### src/rtl/uart_sender_arbiter.sv
// ---------------------------------------------------------------------------
// uart_sender_arbiter
//
// Shares one UART sender between several element sources (matrix-gen echo,
// matrix display, result printer).  A source raises src_req for the length
// of a whole transaction (one matrix or one summary).  The arbiter grants
// ownership round-robin, then moves the owner's elements one at a time to
// the sender: latch + ack, start pulse, wait for snd_done, repeat.  The
// owner keeps the sender until it drops src_req, so frames from different
// sources never interleave.
//
// Optional feature (compile-time macro SENDER_TIMEOUT_EN):
//   defined   - a 16-bit watchdog bounds each WAIT_DONE phase to TIMEOUT_CYC
//               cycles; on expiry timeout_err is set (sticky until rst) and
//               the owner continues with its next element.
//   undefined - WAIT_DONE waits for snd_done indefinitely; timeout_err is 0.
//
// Ports:
//   clk          system clock
//   rst          asynchronous active-high reset
//   src_req      [N_REQ]         per-source transaction request (level)
//   src_valid    [N_REQ]         per-source element valid, held until acked
//   src_data     [N_REQ*DATA_W]  packed element data, source i at i*DATA_W
//   src_flags    [N_REQ*FLAG_W]  packed flags {sum_elem,sum_head,id,
//                                newline,last_col}, source i at i*FLAG_W
//   src_ack      [N_REQ]         one-cycle pulse: owner's element accepted
//   src_grant    [N_REQ]         one-hot current owner, zero when idle
//   snd_start                    one-cycle start pulse to the sender
//   snd_data     [DATA_W]        registered element for the sender
//   snd_flags    [FLAG_W]        registered flags for the sender
//   snd_done                     sender finished current element (pulse)
//   arb_busy                     high whenever the arbiter is not idle
//   timeout_err                  sticky watchdog error (optional feature)
// ---------------------------------------------------------------------------
module uart_sender_arbiter #(
  parameter int N_REQ       = 3,
  parameter int DATA_W      = 8,
  parameter int FLAG_W      = 5,
  parameter int TIMEOUT_CYC = 65535
) (
  input  logic                      clk,
  input  logic                      rst,
  input  logic [N_REQ-1:0]          src_req,
  input  logic [N_REQ-1:0]          src_valid,
  input  logic [N_REQ*DATA_W-1:0]   src_data,
  input  logic [N_REQ*FLAG_W-1:0]   src_flags,
  output logic [N_REQ-1:0]          src_ack,
  output logic [N_REQ-1:0]          src_grant,
  output logic                      snd_start,
  output logic [DATA_W-1:0]         snd_data,
  output logic [FLAG_W-1:0]         snd_flags,
  input  logic                      snd_done,
  output logic                      arb_busy,
  output logic                      timeout_err
);

  localparam int IDX_W = (N_REQ > 1) ? $clog2(N_REQ) : 1;

  localparam logic [1:0] S_IDLE  = 2'd0;
  localparam logic [1:0] S_OWN   = 2'd1;
  localparam logic [1:0] S_ISSUE = 2'd2;
  localparam logic [1:0] S_WAIT  = 2'd3;

  logic [1:0]       state;
  logic [IDX_W-1:0] rr_ptr;

  // Round-robin pick: first requester strictly after rr_ptr, wrapping.
  logic             win_any;
  logic [N_REQ-1:0] win_hot;
  logic [IDX_W-1:0] win_idx;
  logic [IDX_W-1:0] cand;

  always_comb begin
    win_any = 1'b0;
    win_hot = '0;
    win_idx = rr_ptr;
    cand    = '0;
    for (int k = 1; k <= N_REQ; k++) begin
      cand = IDX_W'((int'(rr_ptr) + k) % N_REQ);
      if (!win_any && src_req[cand]) begin
        win_any       = 1'b1;
        win_hot[cand] = 1'b1;
        win_idx       = cand;
      end
    end
  end

  // Owner view: the grant vector is one-hot, so AND-OR muxing is enough
  // and non-owner valids/data never reach the datapath.
  logic              own_req;
  logic              own_vld;
  logic [DATA_W-1:0] own_data;
  logic [FLAG_W-1:0] own_flags;

  always_comb begin
    own_req   = |(src_req & src_grant);
    own_vld   = |(src_valid & src_grant);
    own_data  = '0;
    own_flags = '0;
    for (int i = 0; i < N_REQ; i++) begin
      own_data  = own_data  | (src_data[i*DATA_W +: DATA_W] & {DATA_W{src_grant[i]}});
      own_flags = own_flags | (src_flags[i*FLAG_W +: FLAG_W] & {FLAG_W{src_grant[i]}});
    end
  end

`ifdef SENDER_TIMEOUT_EN
  localparam logic [15:0] TO_LAST = 16'(TIMEOUT_CYC - 1);
  logic [15:0] wd_cnt;
`endif

  always_ff @(posedge clk or posedge rst) begin
    if (rst) begin
      state       <= S_IDLE;
      rr_ptr      <= IDX_W'(N_REQ - 1);
      src_ack     <= '0;
      src_grant   <= '0;
      snd_start   <= 1'b0;
      snd_data    <= '0;
      snd_flags   <= '0;
      arb_busy    <= 1'b0;
      timeout_err <= 1'b0;
`ifdef SENDER_TIMEOUT_EN
      wd_cnt      <= '0;
`endif
    end else begin
      src_ack   <= '0;
      snd_start <= 1'b0;
      case (state)
        // Idle -> ownership: grant becomes visible with the state change.
        S_IDLE: begin
          if (win_any) begin
            src_grant <= win_hot;
            rr_ptr    <= win_idx;
            state     <= S_OWN;
            arb_busy  <= 1'b1;
          end
        end
        // Ownership: release on dropped request, otherwise take one element.
        S_OWN: begin
          if (!own_req) begin
            src_grant <= '0;
            state     <= S_IDLE;
            arb_busy  <= 1'b0;
          end else if (own_vld) begin
            snd_data  <= own_data;
            snd_flags <= own_flags;
            src_ack   <= src_grant;
            state     <= S_ISSUE;
          end
        end
        // Issue: start pulse lands while waiting for completion.
        S_ISSUE: begin
          snd_start <= 1'b1;
          state     <= S_WAIT;
`ifdef SENDER_TIMEOUT_EN
          wd_cnt    <= '0;
`endif
        end
        // Wait for the sender; snd_data/snd_flags stay put meanwhile.
        S_WAIT: begin
          if (snd_done) begin
            state <= S_OWN;
`ifdef SENDER_TIMEOUT_EN
          end else if (wd_cnt == TO_LAST) begin
            timeout_err <= 1'b1;
            state       <= S_OWN;
          end else begin
            wd_cnt <= wd_cnt + 16'd1;
`endif
          end
        end
        default: begin
          state     <= S_IDLE;
          src_grant <= '0;
          arb_busy  <= 1'b0;
        end
      endcase
    end
  end

endmodule

### config.mk
export PLATFORM = ihp-sg13g2
export DESIGN_NAME = uart_sender_arbiter
export DESIGN_NICKNAME = d
export VERILOG_FILES = /design/src/rtl/uart_sender_arbiter.sv
export SDC_FILE = /design/constraint.sdc
export NUM_CORES = 1
export LEC_CHECK = 0
export BUFFER_PORTS_ARGS = -buffer_cell sg13g2_buf_2
export CAP_MARGIN = 10
export CORE_ASPECT_RATIO = 1.1
export CORE_MARGIN = 30
export CORE_UTILIZATION = 52
export DETAILED_ROUTE_END_ITERATION = 6
export GPL_TIMING_DRIVEN = 0
export PLACE_DENSITY_LB_ADDON = 0.08
export SLEW_MARGIN = 20
export SYNTH_ARGS = -nofsm -noshare
export SYNTH_HDL_FRONTEND = slang
export SYNTH_SLANG_ARGS = --single-unit
### constraint.sdc
create_clock -name clk -period 1.5 [get_ports clk]
set_input_delay 0 -clock clk [delete_from_list [all_inputs] [get_ports clk]]
set_output_delay 0 -clock clk [all_outputs]
set_load 0.01 [all_outputs]
* Word level (Yosys, flattened, before mapping)
Index checks and enable logic that the tools add are counted.
Word-level totals: bits in registers 25, input port bits 48, output and inout bits 22, word-level logic and storage cells 93
Operators by class: add/sub/neg operators 3, div/mod/pow operators 3, $lt $le $gt $ge 6, equal/unequal tests 7, mux-type cells 36, bitwise logic cells 14, reductions and logical operators 16
Operators by type and width (number):
- modulo 32 x 3 -> 32 bit (second input constant) | 3
- AND 8 bit | 3
- two-way mux 3 bit | 8
- OR 8 bit | 2
- AND 5 bit | 3
- two-way mux 2 bit | 7
- two-way mux 1 bit | 12
- AND reduction 3 bit | 4
- OR 5 bit | 2
- less-than comparator 2 x 3 -> 1 bit (second input constant) | 3
- case mux 2 bit (4 select lines) | 1
- adder 2 x 2 -> 3 bit (second input constant) | 2
- AND 3 bit | 2
- binary-select mux 1 bit (select 2 bit) | 3
- demux 1 bit (select 2 bit) | 3
- greater-or-equal comparator 2 x 1 -> 1 bit (second input constant) | 3
- inequality test 2 bit (second input constant) | 3
- OR 3 bit | 2
- case mux 3 bit (2 select lines) | 1
- OR reduction 3 bit | 2
- logical AND 1 bit | 5
- == test 2 bit (second input constant) | 2
- adder 2 x 1 -> 3 bit (second input constant) | 1
- inequality test 3 bit (second input constant) | 1
- 6 further kinds | 7

* Logic depth before layout (Yosys ltp)
Gate-level depths: netlist of the first run.
depth after elaboration 13, mapped depth 7, gate-level depth less buffers 4

* Worst setup path after synthesis of the first run
OpenSTA, ideal clock, no wires.
path kind reg-to-reg, start point reg src_grant[1], end point reg snd_data[1], arrival 0.823 ns, data required time 1.378 ns, slack 0.555 ns, cell stages (with the launch flop) 8, buffers on the path 3, clock period less this slack 0.945 ns, path through dfrbpq_1 -> buf_8 -> a22oi_1 -> a221oi_1 -> buf_2 -> buf_8 -> nor2_1 -> a21oi_2
On the way: word-level cells in the longest chain between the ends 3, elaborated cells on any way between the ends 8, classes of those cells bitwise: 5; reduce/logical: 3
RTL lines:
- start: declaration | line 48 | output logic [N_REQ-1:0] src_grant,
- start signal: assignment | line 132 | src_grant <= win_hot;
- AND 3 bit, or another cell as far along | line 96 | own_req = |(src_req & src_grant);
- OR reduction 3 bit, or another cell as far along | line 96
- AND reduction 3 bit (no line) or OR 8 bit (tied branches)
- end signal: assignment | line 145 | snd_data <= own_data;
- end: declaration | line 50 | output logic [DATA_W-1:0] snd_data,
Parallel ways exist; a longest one is shown, timed or not. A chain may end at the register's enable or synchronous reset.

* Worst setup path after layout of the first run
start point reg src_grant[2], end point reg snd_flags[3]
On the way: word-level cells in the longest chain between the ends 3, elaborated cells on any way between the ends 7, classes of those cells bitwise: 4; reduce/logical: 3
RTL lines:
- AND 3 bit (on tied branches) | line 96, 97
- OR reduction 3 bit (on tied branches) | line 96, 97
- AND reduction 3 bit (no line)
- end signal: assignment | line 146 | snd_flags <= own_flags;
- end: declaration | line 51 | output logic [FLAG_W-1:0] snd_flags,
Parallel ways exist; a longest one is shown, timed or not.

==> flow_summary.yaml, run 1 <==
status:
  status: "finished clean"
cts:
  cts_tree: "done"
  clkSinkCount: 25
  cts.repair.resized: 0
  cts_setup_buffers: 0
  htreeDepth: 2
  cts_buffers: 5
  cts_root_buffer: "buf_4"
  path_clk_slew_ns: 0.05
  clock_path_buffers: 2
  clk_latency_ns: 0.20
  ctsHoldBuffers: 1
sta:
  worst_pin_slew_ns: 0.260
  rsz0062_at_grt: "no"
  setup_viol: 0
  hold_viol_final: 0
  drv_fanout: 0
  period_minus_slack_ns: 1.26
  fin_hold_ws_ns: 0.0390
  setup-tns-final_ns: 0
  setup_slack_ns: 0.244
  clock-skew-final_ns: 0.00338
  slew_violations: 0
  max_freq_ghz: 0.796
  max_slew_margin_pct: 89.6
  fin_crit_sh_pct: 83.7
power_and_ir_drop:
  powerDensity_nw_per_um2: 809
  clkPwrFrac_pct: 10.5
  p_leak_nw: 113
  combPwrFrac_pct: 36.8
  power.switching_w: 0.000775
  ir_drop_uv: 6070
  seqPwrFrac_pct: 52.7
  switching_share_pct: 29.1
  internal_power_w: 0.00189
synth:
  synthTopCellsByArea: "dfrbpq_1 49%, a221oi_1 8.1%, a21oi_2 7.6%"
  synth_cell_types: 24
  ys_ff_latch: 25
  synth_top_cell_by_area: "dfrbpq_1"
  yosys_warnings: 1
  netlist_area_um2: 2490
  synth.net_count: 191
  synth_top_area_share_pct: 49.1
  synth_cells: 143
  synth_ff_type: "dfrbpq_1"
  syn_area_per_cell_um2: 17.4
  ys_seq_area_share_pct: 49.1
  post-synth-top-count-cell: "dfrbpq_1"
  synth_commonest_cells: "25 x dfrbpq_1, 17 x and2_1, 16 x nor2_1"
setup_path:
  cp_slowest_cell: "buf_1"
  arrival_ns: 1.33
  crit_path_cell_trace: "buf_4 > a22oi_1 > a221oi_1 > buf_2 > buf_8 > buf_1 > nor2_2 > a21oi_2"
  r2r_slack_ns: 0.24
  required_ns: 1.58
  slowest_delay_ns: 0.22
  crit-reg2reg-launch: "src_grant[2]"
  cp-end-kind: "register"
  crit_type: "register to register"
  cp_num_buf_inv: 4
  setup.worst_path.start_class: "register"
  critical-path-top-delay-family: "buffers and inverters"
  critPathMaxFanout: 8
  critPathLaunch: "src_grant[2]"
floorplanning:
  start_util_pct: 52.8
  die_w_um: 126
  tap_cells: 0
  num_rows: 19
  num_io_pins: 70
  core_area_um2: 4720
  die_area_um2: 16700
  chipHeight_um: 133
final_layout:
  final_nets: 277
  antenna_cells: 0
  area_growth_pct: 31.9
  drive_above_1_share_pct: 41.7
placement:
  hpwl_um: 5780
  gp_congestion: 0.562
  port_buffers: 68
  dpl_worst_slack_ns: 0.266
detailed_routing:
  totalWireLength_um: 6880
  drtAntennaViolNets: 0
  post_drt_wl_per_cell_um: 29.9
  drc: 0
  post_drt_via_cell_ratio: 5.80
  dr.pass1.iters: 4
  drt_iter0_markers: 96
  vias: 1334
min_path:
  hold_class: "input pin to register"
  hp-start: "src_flags[10]"
global_route:
  grt_pass1_vias: 1352
  grt_pass1_wl_um: 9900
  antenna_found_initial: 0
  grt_overflow: 0
  grt_max_degree: 9
  grt_util_all_layers_pct: 5.65
job:
  max_cap_violations: 0
## kinds of logic (layout without fill, tap and decap cells)
logic type	Yosys count	count (layout)	synth area share, %
AOI/OAI and AO/OA	46	46	23.7
buffers and inverters	16	103	7.93
DFF	25	25	49.1
muxes	1	1	0.727
other	1	1	0.291
and+or+nand+nor	54	54	18.3
## worst min-delay path: stages
cell	delay, ns
buf_2	0.05
a221oi_1	0.07
a21oi_2	0.06
## cell type report
class,count,area (µm²)
Fill cell,240,1430
Timing Repair Buffer,79,706
Multi-Input combinational cell,101,1070
Sequential cell,25,1220
Clock inverter,3,16.3
Buffer,11,171
Inverter,5,27.2
Clock buffer,5,72.6
Tie cell,1,7.26
## metal layers
metal	wire length, µm	vias up	GRT usage (%)
Metal2	3870	610	14.8
Metal4	122	0	0
Metal1	-	696	-
Metal5	0	-	0
Metal3	2890	28	8.47
## through the flow
step                      util [%]  area [µm²]  std cells  total power (W)
final                         69.7        3290        230          0.00266
after global routing          69.7        3290        230          0.00281
after CTS                     69.7        3290        230          0.00268
after detailed placement      67.4        3180        221          0.00240
after global placement        65.9        3110        211          0.00234
after floorplan                  -        2490        143          0.00201
## worst paths after layout
| path | to | depth (start not counted) |
|---|---|---|
| setup / recovery | snd_flags[3] | 8 |
| hold / removal | snd_flags[0] | 3 |
| setup reg to reg | snd_flags[3] | 8 |
| hold reg to reg | snd_flags[2] | 2 |
| max in group asynchronous | snd_data[4] | 4 |
| min in group asynchronous | snd_flags[0] | 3 |
## power groups by stage
stage,clock [W],sequential (W),combinational (W)
3_3_place_gp,0,0.00140,0.000942
3_5_place_dp,0,0.00141,0.000992
6_report,0.000280,0.00140,0.000981
5_1_grt,0.000310,0.00143,0.00108
4_1_cts,0.000284,0.00141,0.000994
2_1_floorplan,0,0.00144,0.000572
## flip-flops by register name (all words and copies together), names as in the netlist
register and flops:
arb_busy 1, state 2, src_grant 3, rr_ptr 2
snd_flags 5, src_ack 3, snd_start 1, snd_data 8
## placed cells by master (no fill, tap or decap), drive strengths merged, types with 3 or more instances in the layout
cell,instances
a21o,6
a21oi,16
a221oi,14
a22oi,3
and2,17
buf,94
dfrbpq,25
inv,8
nand2,8
nor2,19
o21ai,7
No activity file was read; power rests on OpenSTA's default activity.
==> inputs of run 2 (changes only) <==
Settings changed: ABC_AREA set to 1, CORE_UTILIZATION 52 to 49.
Clock period 1.5 ns to 1.2 ns, I/O delays scaled along.
==> flow_summary.yaml, run 2 <==
detailed_routing:
  wl_metal4_um: 142
  totalWireLength_um: 6950
  drt_iter0_markers: 78
  post_drt_via_cell_ratio: 5.19
  drtAntennaViolNets: 0
  post_drt_wl_per_cell_um: 24.8
  drc: 0
  vias: 1453
  wl_metal2_um: 3670
  dr_wl_metal3_um: 3140
  dr.pass1.iters: 4
final_layout:
  largest_register_ffs: 8
  final_cells: 280
  biggestRegsByFlops: "snd_data x8, snd_flags x5"
  final_common_cell: "buf_2"
  antenna_cells: 0
  final_cell_mix: "70 x buf_2, 52 x nand2_1, 27 x inv_1, 20 x dfrbpq_1, 19 x o21ai_1"
  fin_area_um2: 3520
  top_register: "snd_data"
  drive_above_1_share_pct: 35.7
  area_growth_pct: 35.3
  final_nets: 327
  fillers: 291
setup_path:
  r2r_slack_ns: 0.07
  arrival_ns: 1.21
  cp-endpoint: "rr_ptr[1]"
  setup.worst_path.start_class: "register"
  crit_type: "register to register"
  critPathLaunch: "rr_ptr[0]"
  crit-reg2reg-launch: "rr_ptr[0]"
  required_ns: 1.28
  critPathMaxFanout: 7
  timing.rr.end: "rr_ptr[1]"
  rr_worst_depth: 8
  cp-end-kind: "register"
global_route:
  use_metal2_pct: 13.2
  gr-usage-metal3_pct: 8.91
  grt_max_degree: 9
  use_metal4_pct: 0
  grt_util_all_layers_pct: 5.42
  grt_pass1_vias: 1541
  grt_overflow: 0
  grt_pass1_wl_um: 10300
  antenna_found_initial: 0
  grt_busiest_layer: "Metal2"
sta:
  hold_viol_final: 0
  worst_pin_slew_ns: 0.243
  setup-tns-final_ns: 0
  setup_viol: 0
  slew_violations: 0
  max_freq_ghz: 0.888
  drv_fanout: 0
  clock-skew-final_ns: 0.00491
  fin_crit_sh_pct: 93.9
  period_minus_slack_ns: 1.13
  fin_hold_ws_ns: 0.0479
  max_slew_margin_pct: 90.3
placement:
  dp.cells: 264
  hpwl_um: 5780
  port_buffers: 68
  place_area_um2: 3290
  gp_congestion: 0.553
floorplanning:
  start_util_pct: 49.8
  tap_cells: 0
  num_rows: 20
  die_w_um: 130
  die_area_um2: 17700
  num_io_pins: 70
  chipHeight_um: 136
  core_area_um2: 5230
synth:
  synth_cells: 186
  synth_cell_types: 22
  syn_area_per_cell_um2: 14.0
  synth_ff_type: "dfrbpq_1"
  synth_top_cell_by_area: "dfrbpq_1"
  netlist_area_um2: 2600
  ys_seq_area_share_pct: 47.0
  synthTopCellsByArea: "dfrbpq_1 47%, nand2_1 16%, a221oi_1 7.2%"
  synth.net_count: 234
  post-synth-top-count-cell: "nand2_1"
  yosys_warnings: 1
  synth_top_area_share_pct: 47.0
  synth_commonest_cells: "56 x nand2_1, 25 x dfrbpq_1, 25 x inv_1"
  ys_ff_latch: 25
power_and_ir_drop:
  fin_total_pwr_w: 0.00308
  ir_drop_uv: 9870
  powerDensity_nw_per_um2: 874
  p_leak_nw: 125
cts:
  clkSinkCount: 25
  path_clk_slew_ns: 0.05
  cts_root_buffer: "buf_4"
  cts_tree: "done"
  clk_latency_ns: 0.19
  htreeDepth: 2
  cts_buffers: 5
  clock_path_buffers: 2
job:
  max_cap_violations: 0
min_path:
  hold_class: "input pin to register"
status:
  status: "finished clean"
run 2: cell types whose count changed after synthesis, moves of 3 or more:
cell / delta
nand2_1: +48
nor2b_1: +3
inv_1: +20
nor2_1: -8
a21oi_2: -13
buf_8: -3
o21ai_1: +12
a21o_1: -5
nand3_1: +7
and2_1: -17
run 2: how the worst min path moves through the flow:
| stage | startpoint | to | slack (ns) | depth (start not counted) |
|---|---|---|---|---|
| 6_report | src_data[1] | snd_data[1] | 0.05 | 3 |
| 5_1_grt | src_flags[3] | snd_flags[3] | 0.05 | 3 |
| 4_1_cts | src_data[1] | snd_data[1] | 0.04 | 3 |
| 3_5_place_dp | snd_done | state[1] | 0.15 | 2 |
| 3_3_place_gp | snd_done | state[1] | 0.14 | 2 |
| 2_1_floorplan | snd_done | state[1] | 0.08 | 1 |
run 2: layout make-up:
type                            count  area (µm²)  area share (%)
Buffer                             10         145            4.12
Multi-Input combinational cell    123        1110            31.6
Inverter                           27         152            4.33
Tie cell                            1        7.26           0.206
Timing Repair Buffer               86         784            22.2
Sequential cell                    25        1230            35.0
Clock inverter                      3        16.3           0.463
Clock buffer                        5        72.6            2.06
run 2: worst max-delay path: stages (launching register included):
cell and delay, ns:
dfrbpq_2 0.24, xnor2_1 0.16, nor2_2 0.07, nor2_2 0.07, nand3_1 0.19, buf_1 0.12, a21oi_1 0.08, nand2_1 0.06
nand2_1 0.03
run 2: cells by family (layout without fill, tap and decap cells):
kind of cell	after synthesis	count (layout)	share of synthesized area (%)
AO/OA/AOI/OAI	36	36	15.5
XOR/XNOR	1	1	0.557
buffers and inverters	37	131	10.7
flip-flops	25	25	47.0
other	1	1	0.279
AND/OR/NAND/NOR	86	86	26.0
run 2: layer usage:
layer   up-vias  share of wire [%]
Metal2      627                 53
Metal5        -                  0
Metal1      806                  -
Metal4        0                2.0
Metal3       20                 45
run 2: through the flow:
stage	worst slack, ns	utilization (%)
after detailed placement	-0.170	63.0
after CTS	0.0101	65.4
after global placement	0.0486	61.6
final	0.0733	67.4
after global routing	-0.0176	67.4
after floorplan	0.211	-
run 2: where the power goes:
group / switching (W) / internal, W / total, W
Sequential: 0.000106 / 0.00146 / 0.00156
Clock: 0.000180 / 0.000162 / 0.000342
Combinational: 0.000654 / 0.000519 / 0.00117
Total: 0.000940 / 0.00214 / 0.00308
run 2: what timing repair did:
action | in CTS | in global routing
setup buffers | 0 | 7
hold endpoints to repair | 1 | 0
setup endpoints to repair | 8 | 17
hold buffers | 1 | 0
pin swaps | 0 | 5
resized for setup | 5 | 15
==> inputs of run 3 (changes only) <==
Settings changed: CORE_UTILIZATION 49 to 52.
Clock period 1.2 ns to 1.4 ns, I/O delays scaled along.
==> flow_summary.yaml, run 3 (same netlist as run 2, synthesis figures left out) <==
status:
  status: "finished clean"
floorplanning:
  chipHeight_um: 134
  die_area_um2: 17100
  tap_cells: 0
  num_rows: 19
  core_area_um2: 4830
  num_io_pins: 70
  die_w_um: 127
  start_util_pct: 53.9
power_and_ir_drop:
  switching_share_pct: 30.7
  clkPwrFrac_pct: 11.7
  combPwrFrac_pct: 36.6
  power.switching_w: 0.000786
  powerDensity_nw_per_um2: 752
  ir_drop_uv: 5500
  internal_power_w: 0.00177
  fin_total_pwr_w: 0.00256
  seqPwrFrac_pct: 51.7
  p_leak_nw: 105
placement:
  place_area_um2: 3290
  gp_congestion: 0.534
  dpl_worst_slack_ns: 0.0221
  hpwl_um: 5740
  port_buffers: 68
sta:
  fin_crit_sh_pct: 90.1
  rsz0062_at_grt: "no"
  setup_viol: 0
  max_slew_margin_pct: 90.4
  hold_viol_final: 0
  clock-skew-final_ns: 0.00308
  drv_fanout: 0
  max_freq_ghz: 0.793
  worst_pin_slew_ns: 0.242
  slew_violations: 0
  period_minus_slack_ns: 1.26
  setup_slack_ns: 0.139
  setup-tns-final_ns: 0
detailed_routing:
  dr_wl_metal3_um: 3100
  vias: 1431
  drc: 0
  drt_iter0_markers: 59
  post_drt_via_cell_ratio: 5.24
  post_drt_wl_per_cell_um: 25.0
  drtAntennaViolNets: 0
  dr.pass1.iters: 4
  wl_metal2_um: 3660
  wl_metal4_um: 68
  totalWireLength_um: 6820
global_route:
  grt_pass1_wl_um: 9990
  grt_util_all_layers_pct: 5.43
  use_metal2_pct: 13.5
  use_metal4_pct: 0
  antenna_found_initial: 0
  grt_busiest_layer: "Metal2"
  grt_pass1_vias: 1460
  gr-usage-metal3_pct: 8.76
  grt_max_degree: 9
  grt_overflow: 0
min_path:
  hold_class: "input pin to register"
setup_path:
  crit_path_cell_trace: "buf_4 > nand2_1 > nand3_1 > nand2_2 > inv_1 > nand2_1 > buf_4 > buf_2 > buf_4 > buf_2 > o21ai_1"
  cp-end-kind: "register"
  cp_slowest_cell: "dfrbpq_1"
  slowest_delay_ns: 0.20
  crit_type: "register to register"
  arrival_ns: 1.32
  path_common_cell: "buf_4"
  critical-path-top-delay-family: "buffers and inverters"
  required_ns: 1.46
  setup.worst_path.start_class: "register"
  cp_num_buf_inv: 6
  critPathMaxFanout: 8
final_layout:
  drive_above_1_share_pct: 32.2
  final_cell_mix: "70 x buf_2, 55 x nand2_1, 28 x inv_1, 25 x dfrbpq_1, 19 x o21ai_1"
  antenna_cells: 0
  area_growth_pct: 30.8
  top_register: "snd_data"
  biggestRegsByFlops: "snd_data x8, snd_flags x5"
  largest_register_ffs: 8
  fin_area_um2: 3410
  post-route-util_pct: 70.6
  final_nets: 320
  final_common_cell: "buf_2"
cts:
  clk_latency_ns: 0.20
  htreeDepth: 2
  cts_buffers: 5
  path_clk_slew_ns: 0.05
  clock_path_buffers: 2
  cts_root_buffer: "buf_4"
  cts_tree: "done"
  clkSinkCount: 25
job:
  max_cap_violations: 0
## run 3: cell count changes in the layout (fill, tap and decap cells not counted), moves of 3 or more
cell	before	now
buf_1	18	13
buf_8	5	2
nand2_1	52	55
dfrbpq_1	20	25
dfrbpq_2	5	0
nand2_2	6	3
## run 3: repair_timing
item                                    CTS  global route
setup buffers                             0             0
hold buffers                              1             0
endpoints found under the hold margin     1             0
endpoints found under the setup margin    0             8
resized for setup                         0             3
## run 3: layer usage
metal	vias up	share of wire (%)
Metal3	20	45
Metal5	-	0
Metal2	615	54
Metal4	0	1.0
Metal1	796	-
## run 3: path summary, 6_finish.rpt
check,start,endpoint,slack [ns],cells after the start
worst max-delay path,src_grant[1],snd_flags[3],0.14,11
worst min-delay path,src_data[0],snd_data[0],0.04,3
worst max register to register,src_grant[1],snd_flags[3],0.14,11
worst min register to register,state[0],snd_start,0.29,1
max in group asynchronous,rst,snd_data[5],0.93,4
min in group asynchronous,rst,state[1],0.16,3
## run 3: cell type report
| type | instances | area [µm²] |
|---|---|---|
| Clock inverter | 3 | 16.3 |
| Multi-Input combinational cell | 123 | 1100 |
| Clock buffer | 5 | 72.6 |
| Inverter | 27 | 151 |
| Timing Repair Buffer | 79 | 709 |
| Tie cell | 1 | 7.26 |
| Fill cell | 268 | 1420 |
| Sequential cell | 25 | 1220 |
| Buffer | 10 | 127 |
## run 3: metrics by stage
step | hold slack [ns] | std cells
global route | 0.0394 | 273
detailed placement | 0.149 | 264
CTS | 0.0352 | 273
finish | 0.0414 | 273
global placement | 0.141 | 254
floorplan | 0.0810 | 186
## run 3: tightest hold or removal path: cells and delay by family
| kind | cells | cell delay [ns] |
|---|---|---|
| compound gates | 2 | 0.12 |
| buf+inv | 1 | 0.05 |
## run 3: power groups by stage
stage,Sequential (W),Clock (W),Combinational (W)
2_1_floorplan,0.00135,0,0.000597
3_3_place_gp,0.00133,0,0.000905
3_5_place_dp,0.00134,0,0.000934
4_1_cts,0.00132,0.000304,0.000942
5_1_grt,0.00134,0.000325,0.00106
6_report,0.00132,0.000300,0.000936
